### src/rtl/di_term_router.sv
// di_term_router: routes a host device-interface transaction to one of NUM_TERMS
// terminals selected by address, and registers the terminal's response back to the host.
// The optional ready timeout (counter, TMO state, timeout_count) is built only when
// the macro DI_TIMEOUT_EN is defined. Without it the router waits in RD/WR indefinitely.
module di_term_router #(
  parameter int                      NUM_TERMS      = 4,
  parameter logic [NUM_TERMS*16-1:0] TERM_ADDRS     = {16'h0003, 16'h0002, 16'h0001, 16'h0000},
  parameter int                      TIMEOUT_CYCLES = 1024
) (
  input  logic                      ifclk,
  input  logic                      resetb,
  // host device-interface bus
  input  logic [15:0]               di_term_addr,
  input  logic                      di_read_mode,
  input  logic                      di_write_mode,
  input  logic                      di_read,
  input  logic                      di_write,
  output logic [31:0]               di_reg_datao,
  output logic                      di_read_rdy,
  output logic                      di_write_rdy,
  output logic [15:0]               di_transfer_status,
  // terminal side
  output logic [NUM_TERMS-1:0]      t_sel,
  input  logic [NUM_TERMS*32-1:0]   t_reg_datao,
  input  logic [NUM_TERMS-1:0]      t_read_rdy,
  input  logic [NUM_TERMS-1:0]      t_write_rdy,
  input  logic [NUM_TERMS*16-1:0]   t_transfer_status,
  output logic [7:0]                timeout_count
);

  localparam logic [2:0] ST_IDLE     = 3'd0;
  localparam logic [2:0] ST_RD       = 3'd1;
  localparam logic [2:0] ST_WR       = 3'd2;
  localparam logic [2:0] ST_UNMAP    = 3'd3;
  localparam logic [2:0] ST_CONFLICT = 3'd4;
  localparam logic [2:0] ST_TMO      = 3'd5;

  logic [2:0]           state_q, state_d;
  logic [NUM_TERMS-1:0] tsel_q, tsel_d;
  logic [31:0]          data_d;
  logic                 rrdy_d, wrdy_d;
  logic [15:0]          stat_d;
  logic                 any_mode;
  logic                 hit;
  logic [NUM_TERMS-1:0] hit_oh;
  logic [31:0]          mux_data;
  logic                 mux_rrdy, mux_wrdy;
  logic [15:0]          mux_stat;
  logic                 tmo_hit;

  // The strobes belong to the bus but the router only acts on the mode levels.
  logic unused_strobes;
  assign unused_strobes = di_read ^ di_write;

  assign any_mode = di_read_mode | di_write_mode;
  assign t_sel    = tsel_q;

  // Address decode: the lowest matching index wins, so scan from the top down.
  always_comb begin
    hit    = 1'b0;
    hit_oh = '0;
    for (int i = NUM_TERMS - 1; i >= 0; i--) begin
      if (TERM_ADDRS[i*16 +: 16] == di_term_addr) begin
        hit       = 1'b1;
        hit_oh    = '0;
        hit_oh[i] = 1'b1;
      end
    end
  end

  // Response mux driven by the latched one-hot selection.
  always_comb begin
    mux_data = '0;
    mux_rrdy = 1'b0;
    mux_wrdy = 1'b0;
    mux_stat = '0;
    for (int i = 0; i < NUM_TERMS; i++) begin
      if (tsel_q[i]) begin
        mux_data = mux_data | t_reg_datao[i*32 +: 32];
        mux_rrdy = mux_rrdy | t_read_rdy[i];
        mux_wrdy = mux_wrdy | t_write_rdy[i];
        mux_stat = mux_stat | t_transfer_status[i*16 +: 16];
      end
    end
  end

  // Transaction FSM; the address is only looked at while idle, and only the
  // both-modes-low condition ends a transaction.
  always_comb begin
    state_d = state_q;
    tsel_d  = tsel_q;
    case (state_q)
      ST_IDLE: begin
        tsel_d = '0;
        if (any_mode) begin
          if (di_read_mode && di_write_mode) begin
            state_d = ST_CONFLICT;
          end else if (!hit) begin
            state_d = ST_UNMAP;
          end else begin
            state_d = di_read_mode ? ST_RD : ST_WR;
            tsel_d  = hit_oh;
          end
        end
      end
      ST_RD, ST_WR: begin
        if (!any_mode) begin
          state_d = ST_IDLE;
          tsel_d  = '0;
        end else if (tmo_hit) begin
          state_d = ST_TMO;
        end
      end
      ST_UNMAP, ST_CONFLICT, ST_TMO: begin
        if (!any_mode) begin
          state_d = ST_IDLE;
          tsel_d  = '0;
        end
      end
      default: begin
        state_d = ST_IDLE;
        tsel_d  = '0;
      end
    endcase
  end

  // Host response for the coming state. The entry cycle of RD/WR shows zeros
  // because the terminal only sees t_sel from that cycle on.
  always_comb begin
    data_d = '0;
    rrdy_d = 1'b0;
    wrdy_d = 1'b0;
    stat_d = '0;
    case (state_d)
      ST_RD, ST_WR: begin
        if (state_q == state_d) begin
          data_d = mux_data;
          rrdy_d = mux_rrdy;
          wrdy_d = mux_wrdy;
          stat_d = mux_stat;
        end
      end
      ST_UNMAP: begin
        data_d = 32'hAAAA_AAAA;
        rrdy_d = 1'b1;
        wrdy_d = 1'b1;
        stat_d = 16'hFFFF;
      end
      ST_CONFLICT: begin
        data_d = 32'hAAAA_AAAA;
        rrdy_d = 1'b1;
        wrdy_d = 1'b1;
        stat_d = 16'h0002;
      end
      ST_TMO: begin
        data_d = 32'hDEAD_DEAD;
        rrdy_d = 1'b1;
        wrdy_d = 1'b1;
        stat_d = 16'h0001;
      end
      default: ;
    endcase
  end

  // State, selection and registered host outputs.
  always_ff @(posedge ifclk or negedge resetb) begin
    if (!resetb) begin
      state_q            <= ST_IDLE;
      tsel_q             <= '0;
      di_reg_datao       <= '0;
      di_read_rdy        <= 1'b0;
      di_write_rdy       <= 1'b0;
      di_transfer_status <= '0;
    end else begin
      state_q            <= state_d;
      tsel_q             <= tsel_d;
      di_reg_datao       <= data_d;
      di_read_rdy        <= rrdy_d;
      di_write_rdy       <= wrdy_d;
      di_transfer_status <= stat_d;
    end
  end

`ifdef DI_TIMEOUT_EN
  logic [15:0] cnt_q, cnt_d;
  logic [7:0]  tmo_cnt_q;
  logic        cur_rdy;

  // Count consecutive not-ready cycles of the ready that matches the mode.
  always_comb begin
    cur_rdy = (state_q == ST_RD) ? mux_rrdy : mux_wrdy;
    cnt_d   = '0;
    tmo_hit = 1'b0;
    if ((state_q == ST_RD || state_q == ST_WR) && any_mode && !cur_rdy) begin
      cnt_d   = cnt_q + 16'd1;
      tmo_hit = (cnt_d == 16'(TIMEOUT_CYCLES));
    end
  end

  // Counter and saturating timeout tally.
  always_ff @(posedge ifclk or negedge resetb) begin
    if (!resetb) begin
      cnt_q     <= '0;
      tmo_cnt_q <= '0;
    end else begin
      cnt_q <= cnt_d;
      if (tmo_hit && tmo_cnt_q != 8'hFF) begin
        tmo_cnt_q <= tmo_cnt_q + 8'd1;
      end
    end
  end

  assign timeout_count = tmo_cnt_q;
`else
  // Timeout disabled: TIMEOUT_CYCLES is kept only for a common parameter list.
  logic unused_timeout_cfg;
  assign unused_timeout_cfg = (TIMEOUT_CYCLES > 0);
  assign tmo_hit            = 1'b0;
  assign timeout_count      = '0;
`endif

endmodule

### config.mk
export PLATFORM = asap7
export DESIGN_NAME = di_term_router
export DESIGN_NICKNAME = d
export VERILOG_FILES = /design/src/rtl/di_term_router.sv
export SDC_FILE = /design/constraint.sdc
export NUM_CORES = 1
export LEC_CHECK = 0
export ABC_AREA = 1
export BUFFER_PORTS_ARGS = -buffer_cell BUFx2_ASAP7_75t_R
export CAP_MARGIN = 15
export CORE_AREA = 1 1 16.3 16.5
export CORNER = WC
export DETAILED_ROUTE_END_ITERATION = 10
export DIE_AREA = 0 0 17.3 17.5
export GPL_ROUTABILITY_DRIVEN = 0
export HOLD_SLACK_MARGIN = 3.0
export PLACE_DENSITY = 0.59
export RECOVER_POWER = 50
export SETUP_SLACK_MARGIN = 10.0
export SLEW_MARGIN = 20
export SYNTH_ARGS = -nofsm -noshare
export SYNTH_HDL_FRONTEND = slang
export SYNTH_SLANG_ARGS = --single-unit
### constraint.sdc
# times in ps, capacitances in fF
create_clock -name ifclk -period 611 [get_ports ifclk]
set_clock_uncertainty 20 [all_clocks]
set_input_delay 122.2 -clock ifclk [delete_from_list [all_inputs] [get_ports ifclk]]
set_output_delay 122.2 -clock ifclk [all_outputs]
set_load 1 [all_outputs]
==> summary.md, run 1 <==
| Metric | Value |
|---|---|
| Crit path cell chain | `AND2x2 -> AND4x1 -> INVx1 -> OAI21x1 -> INVx1 -> NAND2x1 -> NAND2x2 -> BUFx2 -> OAI21x1` |
| Delay-heaviest family, CP | `simple AND/OR/NAND/NOR gates` |
| H-tree depth | `3` |
| Detailed Route Iter0 Violations | `80` |
| Measured slew at the worst slew-check pin | `314 ps` |
| Vias | `5,549` |
| Fmax achieved | `1880 MHz` |
| Pins Over Slew Limit | `0` |
| Max_slew headroom | `1.91%` |
| Clock transition at the registers of the reported paths | `32 ps` |
| Drt first pass iters | `4` |
| WP data required | `649 ps` |
| Critical path class | `reg -> reg` |
| Initial Util | `26.6%` |
| DRT antenna net count | `0` |
| Synth Register Bits | `57` |
| Synth cell types | `24` |
| Rows | `57` |
| Synthesized area per cell | `0.142 sq um` |
| Die ar. | `303 sq um` |
| CTS tree | `done` |
| Number of CTS-inserted buffers | `9` |
| Area leader, netlist | `DFFASRHQNx1` |
| Fin nets | `992` |
| Drt drc | `0` |
| Placed cell area | `87.8 sq um` |
| Cell Area, Synth | `62.3 sq um` |
| Worst-skew pair later-pin latency | `90 ps` |
| CP max stage cell | `DFFASRHQNx1` |
| Core Region | `234 sq um` |
| Status | `finished clean` |
| Post-Syn Instances | `439` |
| Slowest cell delay on critical path | `119 ps` |
| Top post-synthesis cells by area | `DFFASRHQNx1 (35%), AO22x1 (11%), OAI21x1 (9.9%)` |
| Final global-route overflow total | `0` |
| Share of layout cells above drive strength 1 | `43.5%` |
| Fillcell total | `1,210` |
| Worst min-delay path class | `in -> reg` |
| First-pass GRT wire length | `2.86 mm` |
| Worst EP arrival | `570 ps` |
| Area Growth Syn to Fin | `43.8%` |
| Clock period minus worst slack | `533 ps` |
| Share of the synthesized area in the top cell type | `34.7%` |
| Clock buffer depth | `2` |
| Via/cell ratio | `6.24` |
| Max Cap Viol | `0` |
| # hold bufs at CTS | `0` |
| Inserted Diodes | `0` |
| RSZ-0062 raised after global routing | `false` |
| Largest net degree at the start of global routing | `48` |
| Vias in the first global route | `5,585` |
| Postcts setup bufs | `0` |
| Worst path buffer plus inverter count | `3` |
| Most common cell after layout, fill and taps aside | `BUFx2` |
| IO Pins | `284` |
| Seq/Total Area, Yosys | `34.7%` |
| Clock root buffer | `BUFx4` |
| Pwr/cell area | `5270 nW/um^2` |
| Post-Route WL | `1.86 mm` |
| Leak | `908 nW` |
| Final setup TNS | `0 ps` |
| Post-DP HPWL | `1.51 mm` |
| Die height | `17.5 um` |
| CTS resizes | `0` |
| Peak VDD IR | `2.46 mV` |
| Fin area | `89.5 sq um` |
| TritonCTS Sinks | `57` |
| Total GRT Usage | `7.51%` |
| # setup viols final | `0` |
| Most frequent cells in the layout | `BUFx2 (287), INVx1 (68), DFFASRHQNx1 (57), TIEHIx1 (57), OAI21x1 (53)` |
| Startpoint Class | `register` |
| Worst setup EP type | `register` |
| IO Port Bufs | `273` |
| Routed wire length per instance | `2.10 um` |
| Tcrit/Tclk final | `87.2%` |
| Ys Warns | `1` |
| Chip width | `17.3 um` |
| Final Hold Viols | `0` |
| Crit Path Max Fanout | `7` |
worst min-delay path, stage by stage:
cell and delay (ps):
BUFx2 24, AOI221x1 19, OAI21x1 14
through the flow:
stage / cells / setup slack (ps) / util, % / hold WS [ps] / power [mW]
finish: 889 / 78.3 / 38.2 / 41.4 / 0.472
global route: 889 / 50.0 / 38.2 / 34.1 / 0.496
CTS: 889 / 70.1 / 38.2 / 39.3 / 0.478
detailed placement: 873 / 18.0 / 37.5 / 110 / 0.410
global placement: 871 / 22.8 / 37.3 / 134 / 0.408
floorplan: 502 / 38.1 / - / 74.0 / 0.313
power breakdown:
group | total (mW) | switching (mW) | internal, mW
Clock | 0.0686 | 0.0328 | 0.0357
Combinational | 0.276 | 0.169 | 0.106
Sequential | 0.127 | 0.0110 | 0.116
Total | 0.472 | 0.213 | 0.258
cells by family (layout without fill, tap and decap cells):
kind of cell           after synthesis  after routing  synth area share, %
buffers and inverters              122            395                 11.3
and+or+nand+nor                     89             89                 16.8
DFF                                 57             57                 34.7
AOI/OAI and AO/OA                  169            169                 37.0
other                                2             65                0.141
layer usage:
metal | vias up | share of wire (%) | routed length (um) | global-route usage, %
M3 | 434 | 43 | 795 | 13.8
M1 | 2160 | - | - | -
M7 | - | 0 | 0 | 0
M5 | 0 | 6.8 | 126 | 2.99
M2 | 2812 | 37 | 689 | 15.9
M4 | 143 | 14 | 252 | 4.45
M6 | 0 | 0 | 0 | 0
state kept, by name (all words and copies together), names as in the netlist:
signal              count
di_reg_datao           32
di_transfer_status     16
t_sel                   4
state_q                 3
di_read_rdy             1
di_write_rdy            1
area by class of cell:
class	instances	area, sq um	area share [%]
Clock inverter	4	0.306	0.342
Sequential cell	57	21.6	24.1
Clock buffer	12	1.44	1.61
Tie cell	65	2.84	3.18
Timing Repair Buffer	304	23.1	25.8
Tap cell	114	3.32	3.71
Inverter	75	3.38	3.78
Multi-Input combinational cell	258	33.5	37.5
final timing paths:
kind	to	cells past startpoint	slack [ps]	from
min in group asynchronous	di_transfer_status[6]	1	76	resetb
max reg2reg	di_reg_datao[18]	9	78	state_q[1]
min reg2reg	t_sel[0]	2	111	t_sel[0]
max in group asynchronous	di_reg_datao[13]	2	321	resetb
max	di_reg_datao[18]	9	78	state_q[1]
min	di_reg_datao[21]	3	41	t_reg_datao[85]
Yosys cell counts:
| master | instances |
|---|---|
| AND2x2 | 7 |
| AND3x1 | 1 |
| AND4x1 | 1 |
| AO221x1 | 30 |
| AO22x1 | 50 |
| AO32x1 | 4 |
| AOI21x1 | 9 |
| AOI221x1 | 20 |
| AOI22x1 | 1 |
| BUFx2 | 42 |
| BUFx3 | 2 |
| BUFx6f | 3 |
| DFFASRHQNx1 | 57 |
| INVx1 | 71 |
| INVx2 | 4 |
| NAND2x1 | 20 |
| NAND2x2 | 1 |
| NAND3x1 | 30 |
| NOR2x1 | 23 |
| NOR3x1 | 6 |
| OA21x2 | 2 |
| OAI21x1 | 53 |
| TIEHIx1 | 1 |
| TIELOx1 | 1 |
Power figures use the tool's default switching activity.
==> run 2, diff against run 1 <==
--- a/config.mk
+++ b/config.mk
@@ -15,2 +15,3 @@
 export GPL_ROUTABILITY_DRIVEN = 0
+export GPL_TIMING_DRIVEN = 0
 export HOLD_SLACK_MARGIN = 3.0
@@ -18,2 +19,3 @@
 export RECOVER_POWER = 50
+export REMOVE_ABC_BUFFERS = 1
 export SETUP_SLACK_MARGIN = 10.0
--- a/constraint.sdc
+++ b/constraint.sdc
@@ -5,2 +5,2 @@
 set_output_delay 122.2 -clock ifclk [all_outputs]
-set_load 1 [all_outputs]
+set_load 5 [all_outputs]
==> run 2 against run 1 <==
- maximum frequency shrank 4.4%
- combinational power grew 24%
- utilization grew 0.75 points
- global-route usage shrank 0.33 points
- worst setup slack lost 24 ps
- clock power grew 15%
- routed wire length shrank 3.9%
- design area grew 2.0%
- critical path type unchanged
==> summary.md, run 2 (synthesis gave the netlist of run 1 again) <==
| Metric | Value |
|---|---|
| Status | `finished clean` |
| Largest register by flop count | `di_reg_datao` |
| Pins Over Slew Limit | `0 (unchanged)` |
| CTS tree | `done` |
| Die ar. | `303 sq um (unchanged)` |
| Reg2Reg Setup Slack | `54 ps (-24 ps)` |
| Leak | `963 nW (+6.1%)` |
| IO Pins | `284 (unchanged)` |
| # setup viols final | `0 (unchanged)` |
| Final global-route overflow total | `0 (unchanged)` |
| Dpl ws | `-80.5 ps (-98.5 ps)` |
| IO Port Bufs | `273 (unchanged)` |
| Max Cap Viol | `0 (unchanged)` |
| Most frequent CP cell | `OAI21x1` |
| Worst-skew pair later-pin latency | `89 ps (about the same)` |
| Startpoint Class | `register` |
| Final setup TNS | `0 ps (unchanged)` |
| Placed cell area | `89.4 sq um (+1.9%)` |
| Fin nets | `994 (+0.20%)` |
| Crit Path Max Fanout | `12 (+5)` |
| Worst path buffer plus inverter count | `4 (+1)` |
| Routed wire length per instance | `2.01 um (-4.1%)` |
| H-tree depth | `3 (unchanged)` |
| Worst min-delay path class | `in -> async` |
| Slowest cell delay on critical path | `100 ps (-19 ps)` |
| Clock transition at the registers of the reported paths | `31 ps (-2 ps)` |
| Max_slew headroom | `27.8% (+26 points)` |
| Max reg flops | `32 (unchanged)` |
| Tcrit/Tclk final | `91.2% (+4.0 points)` |
| Most frequent cells in the layout | `BUFx2 (282), INVx1 (65), DFFASRHQNx1 (57), TIEHIx1 (57), OAI21x1 (53)` |
| Comb power frac | `62.5% (+4.0 points)` |
| Peak VDD IR | `2.15 mV (-13%)` |
| Area Growth Syn to Fin | `46.7%` |
| Clock root buffer | `BUFx4` |
| Detailed Route Iter0 Violations | `135 (+69%)` |
| Vias in the first global route | `5,787 (+3.6%)` |
| Switch Pwr | `260 uW (+22%)` |
| Core Region | `234 sq um (unchanged)` |
| Final Hold Viols | `0 (unchanged)` |
| CP max stage cell | `DFFASRHQNx1` |
| Rows | `57 (unchanged)` |
| FF-to-FF path depth | `10 (+1)` |
| WP data required | `646 ps (-2 ps)` |
| Measured slew at the worst slew-check pin | `231 ps (-82.9 ps)` |
| Vias | `5,608 (+1.1%)` |
| Largest net degree at the start of global routing | `28 (-42%)` |
| Number of cells on the critical path | `10 (+1)` |
| DRT antenna net count | `0 (unchanged)` |
| Worst setup EP type | `register` |
| Fin area | `91.3 sq um (+2.0%)` |
| Clock share of power | `14.4% (about the same)` |
| Inserted Diodes | `0 (unchanged)` |
| Die height | `17.5 um (unchanged)` |
| Share of layout cells above drive strength 1 | `44.1% (+0.66 points)` |
| Critical path class | `reg -> reg` |
| Crit path cell chain | `AND2x2 -> AND4x2 -> INVx2 -> OAI21x1 -> INVx1 -> NAND2x1 -> NAND2x2 -> BUFx6f -> BUFx10 -> OAI21x1` |
| Drt first pass iters | `4 (unchanged)` |
| Delay-heaviest family, CP | `simple AND/OR/NAND/NOR gates` |
| M4 wire length | `155 um (-38%)` |
| Pwr/cell area | `6000 nW/um^2 (+14%)` |
| DR WL M3 | `806 um (+1.4%)` |
| WL M2 | `627 um (-9.0%)` |
| Via/cell ratio | `6.29 (+0.84%)` |
| Number of CTS-inserted buffers | `9 (unchanged)` |
| Seq pwr share | `23.0% (-4.0 points)` |
| Chip width | `17.3 um (unchanged)` |
| Worst EP arrival | `592 ps (+22 ps)` |
| Total GRT Usage | `7.19% (-0.33 points)` |
| Final Total Pwr | `548 uW (+16%)` |
| Initial Util | `26.6% (unchanged)` |
| Drt drc | `0 (unchanged)` |
| Switching share of power | `47.4% (+2.3 points)` |
| RSZ-0062 raised after global routing | `false` |
| Clock buffer depth | `2 (unchanged)` |
| Fmax achieved | `1800 MHz (-4.4%)` |
| Final worst slack | `53.9 ps (-24.4 ps)` |
| Internal cell power | `287 uW (+11%)` |
| Clock period minus worst slack | `557 ps (+24.4 ps)` |
| TritonCTS Sinks | `57 (unchanged)` |
| First-pass GRT wire length | `2.79 mm (-2.5%)` |
| Most common cell after layout, fill and taps aside | `BUFx2` |
| Post-DP HPWL | `1.48 mm (-1.8%)` |
| Post-Route WL | `1.79 mm (-3.9%)` |
run 2: changes by cell type in the layout (fill, tap and decap cells not counted):
cell / previous run / this run
BUFx4f: 0 / 10
BUFx3: 7 / 0
BUFx2: 287 / 282
BUFx10: 2 / 5
BUFx12f: 0 / 3
BUFx6f: 7 / 10
INVx1: 68 / 65
AND4x1: 1 / 0
AND4x2: 0 / 1
BUFx12: 0 / 1
BUFx5: 1 / 0
BUFx8: 3 / 2
INVx4: 1 / 0
run 2: area by class of cell:
class                           instances  area (sq um)
Multi-Input combinational cell        258          33.6
Sequential cell                        57          21.6
Tap cell                              114          3.32
Fill cell                            1225           143
Tie cell                               65          2.84
Inverter                               75          3.47
Clock buffer                           16          2.03
Timing Repair Buffer                  306          24.5
run 2: worst register-to-register path: stages (launching register included):
cell and delay (ps):
DFFASRHQNx1 100, AND2x2 45, AND4x2 76, INVx2 33, OAI21x1 38, INVx1 30, NAND2x1 30, NAND2x2 34
BUFx6f 48, BUFx10 47, OAI21x1 24
run 2: final timing paths:
path | from | endpoint
max | state_q[0] | di_transfer_status[13]
min | resetb | di_transfer_status[11]
max reg2reg | state_q[0] | di_transfer_status[13]
min reg2reg | t_sel[0] | di_reg_datao[15]
max in group asynchronous | resetb | t_sel[0]
min in group ifclk | t_reg_datao[121] | di_reg_datao[25]
run 2: per-layer routing:
layer  track usage (%)  part of all wire [%]  up-vias
M6                   0                     0        0
M3                13.8                    45      385
M1                   -                     -     2164
M5                4.76                    11        0
M7                   0                     0        -
M2                14.4                    35     2850
M4                2.50                   8.7      209
run 2: power groups by stage:
stage	Clock [mW]	Sequential, mW	Combinational (mW)
2_1_floorplan	0	0.128	0.216
3_3_place_gp	0	0.129	0.296
3_5_place_dp	0	0.129	0.346
4_1_cts	0.0811	0.127	0.347
5_1_grt	0.0844	0.128	0.361
6_report	0.0789	0.126	0.343
run 2: metrics by stage:
step,instances,utilization (%),hold slack [ps]
3_3_place_gp,842,36.1,133
2_1_floorplan,455,-,74.0
3_5_place_dp,871,38.2,98.9
4_1_cts,889,39.1,20.5
6_report,891,39.0,27.0
5_1_grt,891,39.0,20.2
run 2: repair_timing:
item                                   in CTS  in global routing
endpoints found under the hold margin       6                  0
gates resized for setup                     2                  0
setup buffers                               1                  2
hold buffers                                1                  0
pin swaps                                   0                  1
setup endpoints to repair                  17                 12
==> run 3, diff against run 2 <==
- PLACE_DENSITY: 0.59 -> 0.58
- clock period: 611 -> 520 ps (I/O delays scaled with it)
==> run 3 against run 2 <==
- utilization rose by 1.3 points
- global-route usage rose by 0.23 points
- sequential share of layout area fell by 0.74 points
- via count rose by 2.4%
- non-clock buffer count rose by 27
- sequential cell count did not move
- largest power group unchanged
- critical path type unchanged
- design area rose by 3.2%
- die area did not move
- combinational power rose by 31%
- highest routed layer unchanged
==> summary.md, run 3 (synthesis gave the netlist of run 1 again) <==
| Metric | Value |
|---|---|
| Status | `finished clean` |
| IO Pins | `284 (unchanged)` |
| Most frequent CP cell | `BUFx6f` |
| Most frequent cells in the layout | `BUFx2 (304), INVx1 (62), DFFASRHQNx1 (57), TIEHIx1 (57), OAI21x1 (53)` |
| Final Total Pwr | `690 uW (+26%)` |
| # setup viols final | `0 (unchanged)` |
| Final worst slack | `16.8 ps (-37.1 ps)` |
| Largest register by flop count | `di_reg_datao` |
| Worst-skew pair later-pin latency | `89 ps (about the same)` |
| Max_slew headroom | `50.2% (+22 points)` |
| Fin area | `94.2 sq um (+3.2%)` |
| Dpl ws | `-152 ps (-71.5 ps)` |
| Pwr/cell area | `7320 nW/um^2 (+22%)` |
| RR Endpoint | `di_reg_datao[6]` |
| Peak VDD IR | `2.65 mV (+24%)` |
| CTS tree | `done` |
| Final Hold Viols | `0 (unchanged)` |
| M4 wire length | `175 um (+13%)` |
| Die ar. | `303 sq um (unchanged)` |
| Comb power frac | `65.2% (+2.7 points)` |
| H-tree depth | `3 (unchanged)` |
| Crit Path Max Fanout | `7 (-5)` |
| RSZ-0062 raised after global routing | `true` |
| IO Port Bufs | `273 (unchanged)` |
| Worst path buffer plus inverter count | `5 (+1)` |
| Vias in the first global route | `5,804 (+0.29%)` |
| Worst min-delay path class | `in -> async` |
| Clock share of power | `13.4% (-1.0 points)` |
| Die height | `17.5 um (unchanged)` |
| Clock buffer depth | `2 (unchanged)` |
| Clock root buffer | `BUFx4` |
| Critical path class | `reg -> reg` |
| Final global-route overflow total | `0 (unchanged)` |
| Startpoint Class | `register` |
| Reg2Reg Setup Slack | `17 ps (-37 ps)` |
| Clock transition at the registers of the reported paths | `31 ps (about the same)` |
| Number of CTS-inserted buffers | `9 (unchanged)` |
| Switch Pwr | `318 uW (+23%)` |
| Inserted Diodes | `0 (unchanged)` |
| First-pass GRT wire length | `2.85 mm (+2.1%)` |
| Worst EP arrival | `539 ps (-53 ps)` |
| Area Growth Syn to Fin | `51.4%` |
| Drt first pass iters | `4 (unchanged)` |
| Tcrit/Tclk final | `96.8% (+5.6 points)` |
| DR WL M3 | `867 um (+7.6%)` |
| Max reg flops | `32 (unchanged)` |
| CP max stage cell | `DFFASRHQNx1` |
| Core Region | `234 sq um (unchanged)` |
| Vias | `5,741 (+2.4%)` |
| Core Util, Final | `40.2% (+1.3 points)` |
| Post-Route WL | `1.89 mm (+5.2%)` |
| Worst setup EP type | `register` |
| Share of layout cells above drive strength 1 | `46.9% (+2.7 points)` |
| Routed wire length per instance | `2.05 um (+2.2%)` |
| Via/cell ratio | `6.25 (-0.64%)` |
| Detailed Route Iter0 Violations | `124 (-8.1%)` |
| Most common cell after layout, fill and taps aside | `BUFx2` |
| Clock period minus worst slack | `503 ps (-53.9 ps)` |
| Delay-heaviest family, CP | `buffers and inverters` |
| TritonCTS Sinks | `57 (unchanged)` |
| Max Cap Viol | `0 (unchanged)` |
| Worst R2R Start | `state_q[1]` |
| Chip width | `17.3 um (unchanged)` |
| Seq pwr share | `21.4% (-1.6 points)` |
| Initial Util | `26.6% (unchanged)` |
| Post-DP HPWL | `1.57 mm (+5.6%)` |
| Crit path cell chain | `BUFx2 -> OA21x2 -> AND2x2 -> INVx2 -> OAI21x1 -> BUFx6f -> AOI21x1 -> NAND2x2 -> BUFx6f -> BUFx6f -> NOR3x1` |
| WL M2 | `658 um (+4.9%)` |
| FF-to-FF path depth | `11 (+1)` |
| Leak | `1030 nW (+6.9%)` |
| Total GRT Usage | `7.42% (+0.23 points)` |
| Pins Over Slew Limit | `0 (unchanged)` |
| Fmax achieved | `1990 MHz (+11%)` |
| DRT antenna net count | `0 (unchanged)` |
| Switching share of power | `46.1% (-1.3 points)` |
| Drt drc | `0 (unchanged)` |
| Largest net degree at the start of global routing | `27 (-3.6%)` |
| Measured slew at the worst slew-check pin | `159 ps (-71.6 ps)` |
| Placed cell area | `89.8 sq um (+0.39%)` |
| Fin nets | `1,021 (+2.7%)` |
| WP data required | `556 ps (-90 ps)` |
| Rows | `57 (unchanged)` |
| Slowest cell delay on critical path | `100 ps (about the same)` |
| Internal cell power | `371 uW (+29%)` |
| DR top layer | `M5` |
run 3: per-layer routing:
metal / up-vias / GRT usage (%)
M6: 0 / 0
M4: 195 / 2.95
M3: 397 / 14.3
M1: 2218 / -
M7: - / 0
M5: 0 / 4.25
M2: 2931 / 15.2
run 3: layout make-up:
class	count	area, sq um
fill	1226	140
tap	114	3.32
tie	65	2.84
sequential	57	21.6
timing repair buffer	333	27.1
inverter	75	3.54
clock buffer	16	2.03
multi-input combinational	258	33.8
run 3: power groups by stage:
| stage | registers, mW | logic, mW | clock network [mW] |
|---|---|---|---|
| 3_3_place_gp | 0.152 | 0.347 | 0 |
| 3_5_place_dp | 0.152 | 0.407 | 0 |
| 2_1_floorplan | 0.150 | 0.254 | 0 |
| 6_report | 0.147 | 0.450 | 0.0924 |
| 4_1_cts | 0.148 | 0.432 | 0.0944 |
| 5_1_grt | 0.149 | 0.474 | 0.0978 |
run 3: worst max-delay path by stage:
stage	from	end	slack [ps]	cells past startpoint
2_1_floorplan	state_q[1]	di_reg_datao[20]	-235	7
3_3_place_gp	di_term_addr[2]	di_reg_datao[20]	-357	10
3_5_place_dp	di_term_addr[2]	di_reg_datao[17]	-152	11
4_1_cts	di_term_addr[0]	di_reg_datao[23]	10	15
5_1_grt	state_q[1]	di_reg_datao[6]	3	11
6_report	state_q[1]	di_reg_datao[6]	17	11
run 3: timing repair:
item	4_1_cts	5_1_grt
pin swaps	5	5
endpoints found under the setup margin	50	35
gates resized for setup	5	11
hold buffers	1	0
hold endpoints to repair	14	0
setup buffers	16	14
run 3: through the flow:
stage               hold WS, ps  std cells  TNS (ps)
floorplan                  55.8        455     -6846
global placement            123        842    -12538
detailed placement         97.9        873     -5113
CTS                        12.4        906         0
global route               19.2        918         0
finish                     22.1        918         0
